`config.mk`:
```
export PLATFORM = ihp-sg13g2
export DESIGN_NAME = memory_access_unit
export DESIGN_NICKNAME = d
export VERILOG_FILES = /design/src/rtl/memory_access_unit.sv
export SDC_FILE = /design/constraint.sdc
export NUM_CORES = 1
export LEC_CHECK = 0
export ABC_AREA = 0
export BUFFER_PORTS_ARGS = -buffer_cell sg13g2_buf_4
export CAP_MARGIN = 30
export CORE_MARGIN = 25
export CORE_UTILIZATION = 56
export DETAILED_ROUTE_END_ITERATION = 10
export PLACE_DENSITY = 0.94
export REMOVE_ABC_BUFFERS = 1
export SLEW_MARGIN = 25
export SYNTH_ARGS = -nofsm -noshare
export SYNTH_HDL_FRONTEND = slang
export SYNTH_SLANG_ARGS = --single-unit
```
`constraint.sdc`:
```
create_clock -name clk -period 1.5 [get_ports clk]
set_input_delay 0.15 -clock clk [delete_from_list [all_inputs] [get_ports clk]]
set_output_delay 0.15 -clock clk [all_outputs]
set_load 0.02 [all_outputs]
```
`src/rtl/memory_access_unit.sv`:
```
`default_nettype none
// ============================================================================
// Module      : memory_access_unit
// Description : Registers load/store requests toward memory, returns load
//               results to the CDB in issue order. MAU_IO_PORT_EN adds io_*.
// Revision    : 1.0 - initial release
// ============================================================================
module memory_access_unit #(
    parameter int LQ_DEPTH = 4,
    parameter int DATA_W   = 32,
    parameter int RSV_ID_W = 4,
    parameter int INSTR_W  = 6,
    parameter int CDB_W    = RSV_ID_W + DATA_W
) (
    input  logic                clk,
    input  logic                nrst,
    input  logic                i_valid,
    output logic                i_ready,
    input  logic [INSTR_W-1:0]  i_opcode,
    input  logic [RSV_ID_W-1:0] i_rsv_id,
    input  logic [DATA_W-1:0]   i_address,
    input  logic [DATA_W-1:0]   i_data,
`ifdef MAU_IO_PORT_EN
    output logic                io_out_valid,
    output logic [DATA_W-1:0]   io_out_data,
    input  logic                io_out_ready,
    input  logic                io_in_valid,
    input  logic [DATA_W-1:0]   io_in_data,
    output logic                io_in_ready,
`endif
    output logic                mem_req,
    output logic                mem_we,
    output logic [DATA_W-1:0]   mem_addr,
    output logic [DATA_W-1:0]   mem_wdata,
    input  logic                mem_gnt,
    input  logic                mem_rvalid,
    input  logic [DATA_W-1:0]   mem_rdata,
    output logic [CDB_W-1:0]    o_cdb,
    output logic                o_cdb_valid,
    input  logic                o_cdb_ready
);

    localparam int c_PTR_W = (LQ_DEPTH > 1) ? $clog2(LQ_DEPTH) : 1;
    localparam int c_CNT_W = $clog2(LQ_DEPTH + 1);
    localparam logic [c_PTR_W-1:0] c_PTR_LAST = c_PTR_W'(LQ_DEPTH - 1);
    localparam logic [c_PTR_W-1:0] c_PTR_ONE  = c_PTR_W'(1);
    localparam logic [c_CNT_W-1:0] c_CNT_ONE  = c_CNT_W'(1);
    localparam logic [c_CNT_W:0]   c_LQ_FULL  = (c_CNT_W + 1)'(LQ_DEPTH);

    localparam logic [INSTR_W-1:0] c_OP_LOAD    = INSTR_W'(1);
    localparam logic [INSTR_W-1:0] c_OP_LOADB   = INSTR_W'(2);
    localparam logic [INSTR_W-1:0] c_OP_LOADR   = INSTR_W'(3);
    localparam logic [INSTR_W-1:0] c_OP_LOADT   = INSTR_W'(4);
    localparam logic [INSTR_W-1:0] c_OP_LOADTB  = INSTR_W'(5);
    localparam logic [INSTR_W-1:0] c_OP_STORE   = INSTR_W'(6);
    localparam logic [INSTR_W-1:0] c_OP_STOREB  = INSTR_W'(7);
    localparam logic [INSTR_W-1:0] c_OP_STORER  = INSTR_W'(8);
    localparam logic [INSTR_W-1:0] c_OP_STORET  = INSTR_W'(9);
    localparam logic [INSTR_W-1:0] c_OP_STORETB = INSTR_W'(10);
    localparam logic [INSTR_W-1:0] c_OP_INPUT   = INSTR_W'(11);
    localparam logic [INSTR_W-1:0] c_OP_OUTPUT  = INSTR_W'(12);

    localparam logic [1:0] c_KIND_LOAD  = 2'd0;
    localparam logic [1:0] c_KIND_STORE = 2'd1;
    localparam logic [1:0] c_KIND_IN    = 2'd2;
    localparam logic [1:0] c_KIND_OUT   = 2'd3;

`ifdef MAU_IO_PORT_EN
    localparam logic c_IO_EN = 1'b1;
    logic              w_in_ok, w_out_ok;
    logic [DATA_W-1:0] w_in_data;
    assign w_in_ok   = io_in_valid;
    assign w_out_ok  = io_out_ready;
    assign w_in_data = io_in_data;
`else
    // Without the io block, I_INPUT completes immediately with zero data.
    localparam logic c_IO_EN = 1'b0;
    logic              w_in_ok, w_out_ok;
    logic [DATA_W-1:0] w_in_data;
    assign w_in_ok   = 1'b1;
    assign w_out_ok  = 1'b0;
    assign w_in_data = '0;
`endif

    logic                r_alive;
    logic                r_req_valid;
    logic [1:0]          r_req_kind;
    logic [RSV_ID_W-1:0] r_req_rsv;
    logic [DATA_W-1:0]   r_req_addr, r_req_wdata;
    logic                r_err_orphan;

    logic [RSV_ID_W-1:0] r_tag_mem [LQ_DEPTH];
    logic [c_PTR_W-1:0]  r_tag_wr, r_tag_rd;
    logic [c_CNT_W-1:0]  r_tag_cnt;
    logic [CDB_W-1:0]    r_res_mem [LQ_DEPTH];
    logic [c_PTR_W-1:0]  r_res_wr, r_res_rd;
    logic [c_CNT_W-1:0]  r_res_cnt;
    logic [c_CNT_W-1:0]  r_inflight;

    logic w_is_load, w_is_store, w_is_in, w_is_out, w_keep, w_needs_slot;
    logic w_tag_empty, w_kind_done, w_drain, w_accept, w_pending, w_lq_full;
    logic w_load_gnt, w_in_push, w_tag_pop, w_res_push, w_res_pop;
    logic [c_CNT_W:0] w_load_cnt;
    logic [CDB_W-1:0] w_res_din;
    logic [1:0]       w_kind_next;

    always_comb begin
        w_is_load  = (i_opcode == c_OP_LOAD)   || (i_opcode == c_OP_LOADB)  ||
                     (i_opcode == c_OP_LOADR)  || (i_opcode == c_OP_LOADT)  ||
                     (i_opcode == c_OP_LOADTB);
        w_is_store = (i_opcode == c_OP_STORE)  || (i_opcode == c_OP_STOREB) ||
                     (i_opcode == c_OP_STORER) || (i_opcode == c_OP_STORET) ||
                     (i_opcode == c_OP_STORETB);
        w_is_in    = (i_opcode == c_OP_INPUT);
        w_is_out   = (i_opcode == c_OP_OUTPUT) && c_IO_EN;
        w_keep       = w_is_load || w_is_store || w_is_in || w_is_out;
        w_needs_slot = w_is_load || w_is_in;
        if (w_is_load)       w_kind_next = c_KIND_LOAD;
        else if (w_is_store) w_kind_next = c_KIND_STORE;
        else if (w_is_in)    w_kind_next = c_KIND_IN;
        else                 w_kind_next = c_KIND_OUT;
    end

    assign w_tag_empty = (r_tag_cnt == '0);

    always_comb begin
        w_kind_done = 1'b0;
        case (r_req_kind)
            c_KIND_LOAD, c_KIND_STORE: w_kind_done = mem_gnt;
            // Input results may only enter the result FIFO behind every granted load.
            c_KIND_IN:                 w_kind_done = w_tag_empty && w_in_ok;
            default:                   w_kind_done = w_out_ok;
        endcase
    end

    assign w_drain    = r_req_valid && w_kind_done;
    assign w_pending  = r_req_valid && ((r_req_kind == c_KIND_LOAD) || (r_req_kind == c_KIND_IN));
    assign w_load_cnt = {1'b0, r_inflight} + {{c_CNT_W{1'b0}}, w_pending};
    assign w_lq_full  = (w_load_cnt >= c_LQ_FULL);
    assign i_ready    = r_alive && (!r_req_valid || w_drain) && !(w_needs_slot && w_lq_full);
    assign w_accept   = i_valid && i_ready;

    assign w_load_gnt = r_req_valid && (r_req_kind == c_KIND_LOAD) && mem_gnt;
    assign w_in_push  = r_req_valid && (r_req_kind == c_KIND_IN) && w_tag_empty && w_in_ok;
    assign w_tag_pop  = mem_rvalid && !w_tag_empty;
    assign w_res_push = w_tag_pop || w_in_push;
    assign w_res_pop  = o_cdb_valid && o_cdb_ready;
    assign w_res_din  = w_in_push ? CDB_W'({r_req_rsv, w_in_data})
                                  : CDB_W'({r_tag_mem[r_tag_rd], mem_rdata});

    assign mem_req     = r_req_valid && ((r_req_kind == c_KIND_LOAD) || (r_req_kind == c_KIND_STORE));
    assign mem_we      = r_req_valid && (r_req_kind == c_KIND_STORE);
    assign mem_addr    = r_req_addr;
    assign mem_wdata   = r_req_wdata;
    assign o_cdb_valid = (r_res_cnt != '0);
    assign o_cdb       = o_cdb_valid ? r_res_mem[r_res_rd] : '0;

`ifdef MAU_IO_PORT_EN
    assign io_out_valid = r_req_valid && (r_req_kind == c_KIND_OUT);
    assign io_out_data  = r_req_wdata;
    assign io_in_ready  = r_req_valid && (r_req_kind == c_KIND_IN) && w_tag_empty;
`endif

    always_ff @(posedge clk or negedge nrst) begin
        if (!nrst) begin
            r_alive      <= 1'b0;
            r_req_valid  <= 1'b0;
            r_req_kind   <= c_KIND_LOAD;
            r_req_rsv    <= '0;
            r_req_addr   <= '0;
            r_req_wdata  <= '0;
            r_err_orphan <= 1'b0;
            r_tag_wr     <= '0;
            r_tag_rd     <= '0;
            r_tag_cnt    <= '0;
            r_res_wr     <= '0;
            r_res_rd     <= '0;
            r_res_cnt    <= '0;
            r_inflight   <= '0;
        end else begin
            r_alive <= 1'b1;
            if (w_drain) r_req_valid <= 1'b0;
            if (w_accept && w_keep) begin
                r_req_valid <= 1'b1;
                r_req_kind  <= w_kind_next;
                r_req_rsv   <= i_rsv_id;
                r_req_addr  <= i_address;
                r_req_wdata <= (w_is_store || w_is_out) ? i_data : '0;
            end
            if (mem_rvalid && w_tag_empty) r_err_orphan <= 1'b1;

            if (w_load_gnt) r_tag_wr <= (r_tag_wr == c_PTR_LAST) ? '0 : r_tag_wr + c_PTR_ONE;
            if (w_tag_pop)  r_tag_rd <= (r_tag_rd == c_PTR_LAST) ? '0 : r_tag_rd + c_PTR_ONE;
            if (w_load_gnt && !w_tag_pop)      r_tag_cnt <= r_tag_cnt + c_CNT_ONE;
            else if (!w_load_gnt && w_tag_pop) r_tag_cnt <= r_tag_cnt - c_CNT_ONE;

            if (w_res_push) r_res_wr <= (r_res_wr == c_PTR_LAST) ? '0 : r_res_wr + c_PTR_ONE;
            if (w_res_pop)  r_res_rd <= (r_res_rd == c_PTR_LAST) ? '0 : r_res_rd + c_PTR_ONE;
            if (w_res_push && !w_res_pop)      r_res_cnt <= r_res_cnt + c_CNT_ONE;
            else if (!w_res_push && w_res_pop) r_res_cnt <= r_res_cnt - c_CNT_ONE;

            if ((w_load_gnt || w_in_push) && !w_res_pop)      r_inflight <= r_inflight + c_CNT_ONE;
            else if (!(w_load_gnt || w_in_push) && w_res_pop) r_inflight <= r_inflight - c_CNT_ONE;
        end
    end

    // Storage arrays need no reset: occupancy counters gate every read.
    always_ff @(posedge clk) begin
        if (w_load_gnt) r_tag_mem[r_tag_wr] <= r_req_rsv;
        if (w_res_push) r_res_mem[r_res_wr] <= w_res_din;
    end

endmodule
`default_nettype wire

```
# Word level (Yosys, flattened, before mapping)
# Memories as Yosys holds them, arrays and structs flattened.
# Index checks and enable logic that the tools add are counted.
[totals]
reg_bits = 89
ram_bits = 160
wordCells = 120
n_memories = 2
[memory_table]
columns = ["name", "depth", "width", "rd", "rd_clocked_by_memory_dff", "write_ports", "line_no", "source"]
rows = [
  ["r_res_mem", 4, 36, 1, 0, 1, "95", "logic [CDB_W-1:0] r_res_mem [LQ_DEPTH];"],
  ["r_tag_mem", 4, 4, 1, 0, 1, "92", "logic [RSV_ID_W-1:0] r_tag_mem [LQ_DEPTH];"],
]
[classes]
reduce_logical = 53
mux = 23
order_cmp = 1
n_eq_ne = 17
addsub = 11
[ops]
columns = ["cell", "count"]
rows = [
  ["2-to-1 mux 36 bit", 2],
  ["2-to-1 mux 32 bit", 1],
  ["equality test 6 x 3 -> 1 bit (second input constant)", 4],
  ["equality test 6 x 4 -> 1 bit (second input constant)", 4],
  ["logical AND 1 bit", 21],
  ["2-to-1 mux 3 bit", 6],
  ["logical OR 1 bit", 16],
  ["equality test 6 x 2 -> 1 bit (second input constant)", 2],
  ["2-to-1 mux 2 bit", 6],
  ["equality test 2 bit (second input constant)", 5],
  ["adder 3 x 1 -> 3 bit (second input constant)", 3],
  ["subtractor 3 x 1 -> 3 bit (second input constant)", 3],
  ["adder 2 x 1 -> 2 bit (second input constant)", 4],
  ["logical NOT 1 bit", 8],
  ["nonzero test 2 bit", 4],
  ["2-to-1 mux 1 bit", 7],
  ["equality test 6 x 1 -> 1 bit (second input constant)", 1],
  ["adder 3 x 1 -> 4 bit", 1],
  [">= comparator 4 x 3 -> 1 bit (second input constant)", 1],
  ["logical NOT 3 bit", 1],
  ["nonzero test 3 bit", 1],
  ["equality test 2 x 1 -> 1 bit (second input constant)", 1],
  ["logical NOT 2 bit", 1],
  ["one-hot mux 1 bit (2 select lines)", 1],
  ["OR reduction 2 bit", 1],
]

# Depth between registers and ports, before layout
# Gate-level depths: netlist (run 1).
[logic_depth]
ltp_word = 12
ltp_mapped = 9
depth_no_buf = 5

# Worst setup path before layout (run 1)
# OpenSTA, ideal clock, no wires.
[synth_timing]
path_type = "register -> register"
startpoint = "register r_tag_cnt[0]"
endpoint = "memory r_res_mem[0][20] (netlist bit)"
arrival_ns = 1.161
path_slack_ns = 0.217
setup_time_ns = 0.122
stages_incl_launch_ff = 8
path_cell_list = "dfrbpq_1 buf_8 nor3_2 mux2_1 buf_8 nor3_2 buf_8 mux2_1"
[synth_between]
elab_chain_len = 6
[synth_lines]
columns = ["element", "line_no", "source"]
rows = [
  ["start, declared", "94", "logic [c_CNT_W-1:0] r_tag_cnt;"],
  ["start signal, assigned", "194", "if (w_load_gnt && !w_tag_pop) r_tag_cnt <= r_tag_cnt + c_CNT_ONE;"],
  ["start signal, assigned", "195", "else if (!w_load_gnt && w_tag_pop) r_tag_cnt <= r_tag_cnt - c_CNT_ONE;"],
  ["logical NOT 3 bit (*)", "124", "assign w_tag_empty = (r_tag_cnt == '0);"],
  ["logical NOT 1 bit", "145", "assign w_tag_pop = mem_rvalid && !w_tag_empty;"],
  ["logical AND 1 bit", "145", ""],
  ["logical OR 1 bit", "146", "assign w_res_push = w_tag_pop || w_in_push;"],
  ["2-to-1 mux 1 bit", "210", "if (w_res_push) r_res_mem[r_res_wr] <= w_res_din;"],
  ["2-to-1 mux 1 bit (implied by the code)", "210", ""],
  ["end, declared", "95", ""],
]
# Mark *: on every way between the ends. The rest lies on a longest branch, timed or not.

# Final worst setup path (run 1)
[layout_timing]
startpoint = "register r_req_valid"
endpoint = "register r_req_addr[12], in the netlist mem_addr[12]"
[layout_between]
elab_chain_len = 8
[layout_lines]
columns = ["element", "line_no", "source"]
rows = [
  ["start, declared", "86", "logic r_req_valid;"],
  ["start signal, assigned", "167", "r_req_valid <= 1'b0;"],
  ["start signal, assigned", "182", "if (w_drain) r_req_valid <= 1'b0;"],
  ["start signal, assigned", "184", "r_req_valid <= 1'b1;"],
  ["logical AND 1 bit", "137", "assign w_pending = r_req_valid && ((r_req_kind == c_KIND_LOAD) || (r_req_kind == c_KIND_IN));"],
  ["adder 3 x 1 -> 4 bit", "138", "assign w_load_cnt = {1'b0, r_inflight} + {{c_CNT_W{1'b0}}, w_pending};"],
  [">= comparator 4 x 3 -> 1 bit", "139", "assign w_lq_full = (w_load_cnt >= c_LQ_FULL);"],
  ["logical AND 1 bit", "140", "assign i_ready = r_alive && (!r_req_valid || w_drain) && !(w_needs_slot && w_lq_full);"],
  ["logical NOT 1 bit", "140", ""],
  ["logical AND 1 bit (*)", "140", ""],
  ["logical AND 1 bit (*)", "141", "assign w_accept = i_valid && i_ready;"],
  ["logical AND 1 bit (*)", "183", "if (w_accept && w_keep) begin"],
  ["end signal, assigned", "187", "r_req_addr <= i_address;"],
  ["end, declared", "89", "logic [DATA_W-1:0] r_req_addr, r_req_wdata;"],
]
# Marked as above.
# A chain may end at the register's enable or synchronous reset.

==> flow_summary.toml, run 1 <==
[timing]
fin_skew_ps = 6.75
timing.max_slew.rel_slack = 0.867
final_period_minus_worst_setup_slack_ps = 1460
final-setup-viol-count = 0
drv_fanout = 0
rsz_0062_raised_after_global_routing = "yes"
timing.final.crit_share = 0.971
hold_viol = 0
max_clock_freq_mhz = 687
totalNegativeSetupSlack_ps = 0
tightestPinTransition_ps = 334
final-max-slew-violation-count = 0

[power]
maximum_vdd_drop_mv = 19.9
power_leakage_nw = 872
powerDensity_nw_per_um2 = 1010

[final_layout]
nNetsFinal = 1370
fin_cells = 1258
regArea_um2 = 12200
multi_input_area_um2 = 7670
antenna-diode-count = 0
fillerInstances = 1307
layout.cells.most_common_list = "dfrbpq_1, buf_4, mux2_1, tiehi, and2_1"
post_route_cells_drive_above_1_share = 0.245
most_frequent_standard_cell_in_the_layout_excluding_fill_and_tap_cells = "dfrbpq_1"
flow.area_growth_from_synthesis_pct = 28.2

[worst_setup_path]
critPathLaunchType = "flip-flop"
critPathCaptureType = "flip-flop"
cp_data_arrival_time_ps = 1620
critical_path_class = "flip-flop to flip-flop"
critPathMaxFanout = 8
critPathRequiredTime_ps = 1670

[die]
io_pins = 216
row_count = 50
tap-cell-count = 0
die_area_um2 = 59300
die_y_um = 244
core_um2 = 36500
initial_utilization = 0.575
die-width_um = 244

[logic_synthesis]
post_synth.cell_area_avg_um2 = 26.0
netlist_cell_types = 31
yosys_warnings = 1
xor_xnor_cell_area_share_of_the_yosys_netlist = 0.0125
synth_comb_area_leader = "multiplexers"
synth_simple_gate_area_frac = 0.0783
synth_sequential_area_ratio = 0.582
postSynthRegisterBits = 249
synth_compound_gate_area_share = 0.0149
yosys-mux-area-fraction = 0.260
syn_inst = 808
syn-cell-area_um2 = 21000

[detailed_routing]
drt-wirelength-per-cell_um = 32.8
drtAntennaViolNets = 0
dr_total_vias = 7216
avgViaCountPerCell = 5.74
drt_first_iter_violations = 310
drc_errors_left = 0
totalWireLength_mm = 41.3
dr.pass1.iters = 4

[place]
dp_hpwl_mm = 31.5
finalWeightedCongestion = 0.612
placement.io_buffers = 215
numPlacedInstances = 1214

[clock_tree]
tritoncts = "built"
clock-sinks = 249
ctsHtreeMaxLevel = 3
tritoncts.num_buffers = 41
ctsRootBufferMaster = "buf_8"
ctsLongestPathBuffers = 3
path_clk_slew_ps = 30
worstSkewPairLatency_ps = 290

[grt]
grt_max_degree = 9
grt_pass1_wl_mm = 61.5
grt_util_all_layers = 0.0910
global_route.overflow_total = 0
grt_antenna_before_repair = 0
vias_in_the_first_global_route = 8131

[outcome]
outcome = "finished clean"

[hold_path]
min_path_type = "primary input to flip-flop"

[job]
drv_cap = 0
## layer usage
layer / track usage / wire (um)
Metal5: 0 / 9
Metal4: 0.00162 / 467
Metal3: 0.146 / 18500
Metal2: 0.225 / 22300
## power breakdown
group          internal (W)  total, W  switching (W)
Clock               0.00363   0.00553        0.00190
Sequential           0.0125    0.0136        0.00109
Combinational       0.00482   0.00799        0.00317
Total                0.0210    0.0271        0.00616
## Yosys cell counts
master,n,area (um^2)
a21o_1,1,12.7
a21oi_1,21,191
a22oi_1,5,54.2
and2_1,73,662
and3_1,1,12.7
and4_1,1,14.5
buf_1,28,203
buf_16,7,318
buf_2,9,81.6
buf_4,4,58.1
buf_8,17,401
dfrbpq_1,249,12200
inv_1,8,43.5
mux2_1,216,3920
mux4_1,40,1520
nand2_1,11,79.8
nand2b_1,4,36.3
nand3_1,6,54.4
nand3b_1,4,50.8
nand4_1,1,10.9
nor2_1,21,152
nor2_2,1,10.9
nor2b_1,42,381
nor3_1,5,45.4
nor3_2,6,98.0
nor4_1,1,10.9
nor4_2,1,21.8
o21ai_1,6,54.4
tiehi,1,7.26
xnor2_1,17,247
xor2_1,1,14.5
## final timing paths
path | cells past startpoint | from | slack (ps) | to
setup / recovery | 8 | r_req_valid | 40 | mem_addr[12]
hold / removal | 2 | i_address[25] | 50 | mem_addr[25]
setup reg to reg | 8 | r_req_valid | 40 | mem_addr[12]
hold reg to reg | 2 | r_res_mem[3][32] | 290 | r_res_mem[3][32]
max in group asynchronous | 3 | nrst | 920 | mem_wdata[11]
min in group asynchronous | 2 | nrst | 220 | mem_addr[11]
## critical path, cell delays in order, from the launching register on
cell and delay, ps:
dfrbpq_1 210, nor2b_1 160, a21o_1 140, nand4_1 160
nand3_1 100, buf_2 110, buf_4 120, buf_2 140
mux2_1 190
## what timing repair did
item / in CTS / in global routing
setup endpoints to repair: 24 / 114
gates cloned: 0 / 0
hold buffers: 0 / 0
setup buffers: 0 / 1
resized for setup: 8 / 12
pin swaps: 0 / 1
## kinds of logic (layout without fill, tap and decap cells)
logic type                after synthesis  in the layout
xor gates and xnor gates               18             18
other                                   1            161
muxes                                 256            256
and+or+nand+nor                       178            178
DFF                                   249            249
AOI/OAI and AO/OA                      33             33
buffers and inverters                  73            363
## through the flow
stage	power [W]	area (um^2)	setup WS [ps]	hold slack, ps	util
CTS	0.0272	26800	10.4	35.1	0.735
global placement	0.0212	25100	110	272	0.687
detailed placement	0.0215	25100	78.5	276	0.687
finish	0.0271	26900	43.9	53.0	0.737
global route	0.0281	26900	-24.1	20.1	0.737
floorplan	0.0186	21100	-2480	247	-
## flip-flops by register name, indices dropped and copies added, names as in the netlist
register     cells
r_req_kind       2
r_res_rd         2
r_tag_rd         2
r_tag_cnt        3
mem_wdata       32
r_alive          1
r_inflight       3
r_tag_mem       16
r_req_rsv        4
mem_addr        32
r_res_wr         2
r_res_mem      144
r_res_cnt        3
r_tag_wr         2
r_req_valid      1
## area by class of cell
| type | instances | share of cell area |
|---|---|---|
| tie | 161 | 0.0435 |
| multi-input combinational | 485 | 0.285 |
| clock buffer | 42 | 0.0636 |
| timing repair buffer | 312 | 0.152 |
| sequential | 249 | 0.454 |
| inverter | 8 | 0.00162 |
| clock inverter | 1 | 0.000202 |
(Power assumes the default switching activity.)
==> run 2, diff against run 1 <==
- CORE_UTILIZATION: 56 -> 60
- PLACE_DENSITY: 0.94 -> 0.95
- clock period: 1.5 -> 1.75 ns (I/O delays scaled with it)
==> run 2 against run 1 <==
  * Clock power fell by 15%
  * Register-to-register slack gained 110 ps
  * Combinational power shrank 17%
  * Sequential share of layout area increased by 0.39 points
  * Power down 15%
  * Critical path type unchanged
==> flow_summary.toml, run 2 (synthesis gave the netlist of run 1 again) <==
[worst_setup_path]
worst_setup_path_startpoint = "r_tag_cnt[0]"
worst_reg2reg_endpoint = "r_res_mem[1][22]"
cp_cell_sequence = "nor3_2, mux2_1, nor3_1, buf_2, buf_1, mux2_1"
critPathLaunchType = "flip-flop"
regToRegSetupSlack_ps = 150
worst_path_cell_with_the_longest_stage_delay = "mux2_1"
cp_slowest_stage_delay_ps = 270
buffers_inverters_on_critical_path = 2
timing.rr.start = "r_tag_cnt[0]"
critPathMaxFanout = 8
critPathCaptureType = "flip-flop"
critical_path_class = "flip-flop to flip-flop"
cp_data_arrival_time_ps = 1760
critical_path.top_delay_family = "multiplexers"
crit_top_cell = "mux2_1"
critPathRequiredTime_ps = 1920
ff2ff_path_depth = 6

[detailed_routing]
drc_errors_left = 0
avgViaCountPerCell = 5.65
dr.pass1.iters = 4
totalWireLength_mm = 39.3
drt-wirelength-per-cell_um = 31.4
drt_first_iter_violations = 291
drtAntennaViolNets = 0
dr_total_vias = 7075

[clock_tree]
cts.repair_timing.setup_buffer_count = 0
clock-sinks = 249
cts_hold_buf = 0
path_clk_slew_ps = 30
tritoncts.num_buffers = 41
cts_repair_resize_count = 0
ctsHtreeMaxLevel = 3
tritoncts = "built"
worstSkewPairLatency_ps = 290
ctsLongestPathBuffers = 3
ctsRootBufferMaster = "buf_8"

[hold_path]
hold_path_end = "mem_addr[25]"
worstHoldPathCells = 2
min_path_type = "primary input to flip-flop"
hold_path_startpoint = "i_address[25]"

[final_layout]
layout.cells.most_common_list = "dfrbpq_1, buf_4, mux2_1, tiehi, and2_1"
registers.top_by_ff_count = "r_res_mem"
largest_register_ffs = 144
antenna-diode-count = 0
flow.area_growth_from_synthesis_pct = 27.1
final_cell_area_um2 = 26600
most_frequent_standard_cell_in_the_layout_excluding_fill_and_tap_cells = "dfrbpq_1"
post_route_cells_drive_above_1_share = 0.230
fillerInstances = 1166
nNetsFinal = 1364

[place]
dp_hpwl_mm = 30.9
place_area_um2 = 24900
finalWeightedCongestion = 0.588
placement.io_buffers = 215

[die]
initial_utilization = 0.608
tap-cell-count = 0
die-width_um = 237
die_area_um2 = 56100
die_y_um = 237
core_um2 = 34500
io_pins = 216
row_count = 49

[timing]
final-setup-viol-count = 0
drv_fanout = 0
max_clock_freq_mhz = 626
timing.final.crit_share = 0.913
final_period_minus_worst_setup_slack_ps = 1600
rsz_0062_raised_after_global_routing = "no"
final-max-slew-violation-count = 0
fin_skew_ps = 6.38
fin_worst_hold_slack_ps = 81.0
tightestPinTransition_ps = 363
timing.max_slew.rel_slack = 0.855
hold_viol = 0

[outcome]
outcome = "finished clean"

[power]
powerDensity_nw_per_um2 = 864
maximum_vdd_drop_mv = 11.1
power_leakage_nw = 755
overall_power_w = 0.0230

[grt]
grt_util_all_layers = 0.0931
grt_antenna_before_repair = 0
grt_pass1_wl_mm = 59.5
grt_max_degree = 9
vias_in_the_first_global_route = 7940
global_route.overflow_total = 0

[job]
drv_cap = 0
[run 2: power by group]
| group | switching, W | internal (W) |
|---|---|---|
| clock network | 0.00158 | 0.00311 |
| logic | 0.00262 | 0.00401 |
| registers | 0.000965 | 0.0107 |
[run 2: layout make-up]
class                      instances  area, um^2  share of cell area
tie                              161        1170              0.0439
inverter                           8        43.5             0.00163
clock inverter                     1        5.44            0.000204
timing repair buffer             306        3860               0.145
multi-input combinational        485        7660               0.287
clock buffer                      42        1710              0.0642
sequential                       249       12200               0.458
[run 2: per-stage QoR]
stage           util  setup TNS [ps]  std cells  worst slack [ps]
2_1_floorplan      -         -245150        903             -2230
3_3_place_gp   0.723               0       1209               187
3_5_place_dp   0.723               0       1209               178
4_1_cts        0.772               0       1252               120
5_1_grt        0.772               0       1252              7.24
6_report       0.772               0       1252               153
[run 2: how the worst max path moves through the flow]
stage | endpoint | slack, ps | depth (start not counted)
2_1_floorplan | mem_addr[0] | -2230 | 5
3_3_place_gp | r_req_rsv[3] | 190 | 8
3_5_place_dp | mem_addr[2] | 180 | 8
4_1_cts | o_cdb[35] | 120 | 6
5_1_grt | o_cdb[11] | 7 | 6
6_report | r_res_mem[1][22] | 150 | 6
[run 2: routing by layer]
| metal | global-route usage | wire length (um) | share of wire | vias up |
|---|---|---|---|---|
| Metal2 | 0.227 | 20800 | 0.53 | 3189 |
| Metal1 | - | - | - | 3815 |
| Metal4 | 0.00180 | 485 | 0.012 | 2 |
| Metal5 | 0 | 6 | 0.00015 | - |
| Metal3 | 0.152 | 18000 | 0.46 | 69 |
[run 2: worst reg2reg max path, stage delays in order (launching register included)]
cell and delay [ps]:
dfrbpq_1 240, nor3_2 160, mux2_1 270, nor3_1 130, buf_2 180, buf_1 260
mux2_1 240
==> run 3, diff against run 2 <==
- CORE_MARGIN: 25 -> not set
- SETUP_SLACK_MARGIN: not set -> 0.3
==> run 3 against run 2 <==
  * Sequential share of layout area fell by 0.89 points
  * Global-route usage rose by 2.4 points
  * Non-clock buffer count rose by 31
  * Combinational power rose by 7.5%
  * Fmax rose by 11%
  * Critical path type unchanged
  * Worst setup slack improved by 150 ps
  * Register-to-register slack improved by 150 ps
  * Largest cell class unchanged
  * Largest power group unchanged
  * Highest routed layer is now Metal4
  * Critical path depth rose by 1
  * Clock power rose by 2%
  * Via count rose by 11%
  * Cell area rose by 2.1%
==> flow_summary.toml, run 3 (synthesis gave the netlist of run 1 again) <==
[final_layout]
nNetsFinal = 1395
layout.cells.most_common_list = "dfrbpq_1, buf_4, mux2_1, tiehi, and2_1"
fin_util = 0.789
multi_input_area_um2 = 7690
fin_cells = 1283
regArea_um2 = 12200
fillerInstances = 1066
post_route_cells_drive_above_1_share = 0.263
largest_register_ffs = 144
flow.area_growth_from_synthesis_pct = 29.7
antenna-diode-count = 0
most_frequent_standard_cell_in_the_layout_excluding_fill_and_tap_cells = "dfrbpq_1"
registers.top_by_ff_count = "r_res_mem"

[worst_setup_path]
critPathRequiredTime_ps = 1900
critPathLaunchType = "flip-flop"
cp_data_arrival_time_ps = 1600
timing.rr.start = "r_tag_cnt[2]"
critPathCaptureType = "flip-flop"
cp_cell_sequence = "nor3_2, mux2_2, nand3b_1, buf_2, buf_2, nand2_1, o21ai_1"
buffers_inverters_on_critical_path = 2
cp_slowest_stage_delay_ps = 270
worst_path_cell_with_the_longest_stage_delay = "mux2_2"
critPathMaxFanout = 7
crit_top_cell = "buf_2"
worst_setup_path_startpoint = "r_tag_cnt[2]"
critical_path_class = "flip-flop to flip-flop"
critical_path.top_delay_family = "simple AND/OR/NAND/NOR gates"

[timing]
totalNegativeSetupSlack_ps = 0
drv_fanout = 0
final_period_minus_worst_setup_slack_ps = 1440
hold_viol = 0
max_clock_freq_mhz = 693
rsz_0062_raised_after_global_routing = "yes"
final-setup-viol-count = 0
tightestPinTransition_ps = 366
fin_skew_ps = 11.7
timing.max_slew.rel_slack = 0.854
fin_worst_hold_slack_ps = 75.1
timing.final.crit_share = 0.825
final-max-slew-violation-count = 0

[clock_tree]
tritoncts = "built"
ctsHtreeMaxLevel = 3
worstSkewPairLatency_ps = 290
tritoncts.num_buffers = 41
path_clk_slew_ps = 30
ctsLongestPathBuffers = 3
clock-sinks = 249
ctsRootBufferMaster = "buf_8"

[die]
io_pins = 216
die_y_um = 222
die-width_um = 222
row_count = 49
initial_utilization = 0.608
core_um2 = 34500
die_area_um2 = 49300
tap-cell-count = 0

[job]
drv_cap = 0

[hold_path]
hold_path_startpoint = "i_address[21]"
min_path_type = "primary input to flip-flop"

[place]
placement.io_buffers = 215
numPlacedInstances = 1209
dp_hpwl_mm = 30.5
finalWeightedCongestion = 0.643

[power]
overall_power_w = 0.0237
maximum_vdd_drop_mv = 18.6
power_leakage_nw = 742
powerDensity_nw_per_um2 = 872

[detailed_routing]
dr.pass1.iters = 4
dr_total_vias = 7887
avgViaCountPerCell = 6.15
drtAntennaViolNets = 0
drc_errors_left = 0
drt-wirelength-per-cell_um = 35.7
totalWireLength_mm = 45.8
drt_first_iter_violations = 524

[grt]
global_route.overflow_total = 0
vias_in_the_first_global_route = 8301
grt_max_degree = 9
grt_util_all_layers = 0.117
grt_pass1_wl_mm = 65.0
grt_antenna_before_repair = 0

[outcome]
outcome = "finished clean"
[run 3: cell type report]
cell class / instances / share of cell area
Multi-Input combinational cell: 485 / 0.283
Clock inverter: 1 / 0.000200
Sequential cell: 249 / 0.449
Tie cell: 161 / 0.0430
Timing Repair Buffer: 337 / 0.161
Clock buffer: 42 / 0.0628
Inverter: 8 / 0.00160
[run 3: worst reg2reg max path, delay by kind of cell (launching register included)]
family | cells | stage delay [ps]
AND/OR/NAND/NOR | 3 | 430
flip-flops | 1 | 200
multiplexers | 1 | 270
AO/OA/AOI/OAI | 1 | 80
buffers and inverters | 2 | 320
[run 3: power breakdown]
group	switching, W	internal, W
registers	0.00109	0.0107
logic	0.00290	0.00423
clock network	0.00166	0.00312
total	0.00565	0.0181
[run 3: worst paths after layout]
check                           slack (ps)  cells after the start                to
worst max-delay path                   310                      7  r_res_mem[3][32]
worst max register to register         310                      7  r_res_mem[3][32]
worst min register to register         290                      1     r_inflight[2]
max in group asynchronous             1110                      3     r_inflight[0]
min in group asynchronous              240                      2      mem_addr[19]
worst min-delay path                    80                      2      mem_addr[21]
[run 3: stage by stage]
step / setup WS (ps) / cell area (um^2)
6_report: 307 / 27200
4_1_cts: 277 / 26800
3_5_place_dp: 173 / 24900
5_1_grt: 244 / 27200
3_3_place_gp: 258 / 24900
2_1_floorplan: -2230 / 21100
[run 3: metal layers]
layer / wire length (um) / global-route usage / up-vias / share of wire
Metal1: - / - / 3870 / -
Metal2: 25100 / 0.303 / 3775 / 0.55
Metal3: 18800 / 0.174 / 242 / 0.41
Metal4: 1930 / 0.00339 / 0 / 0.042
Metal5: 0 / 0 / - / 0
[run 3: what timing repair did]
item                                    in CTS  in global routing
endpoints found under the setup margin     232                213
setup buffers                               12                 19
pin swaps                                    4                 10
gates resized for setup                     40                 44
hold buffers                                 0                  0
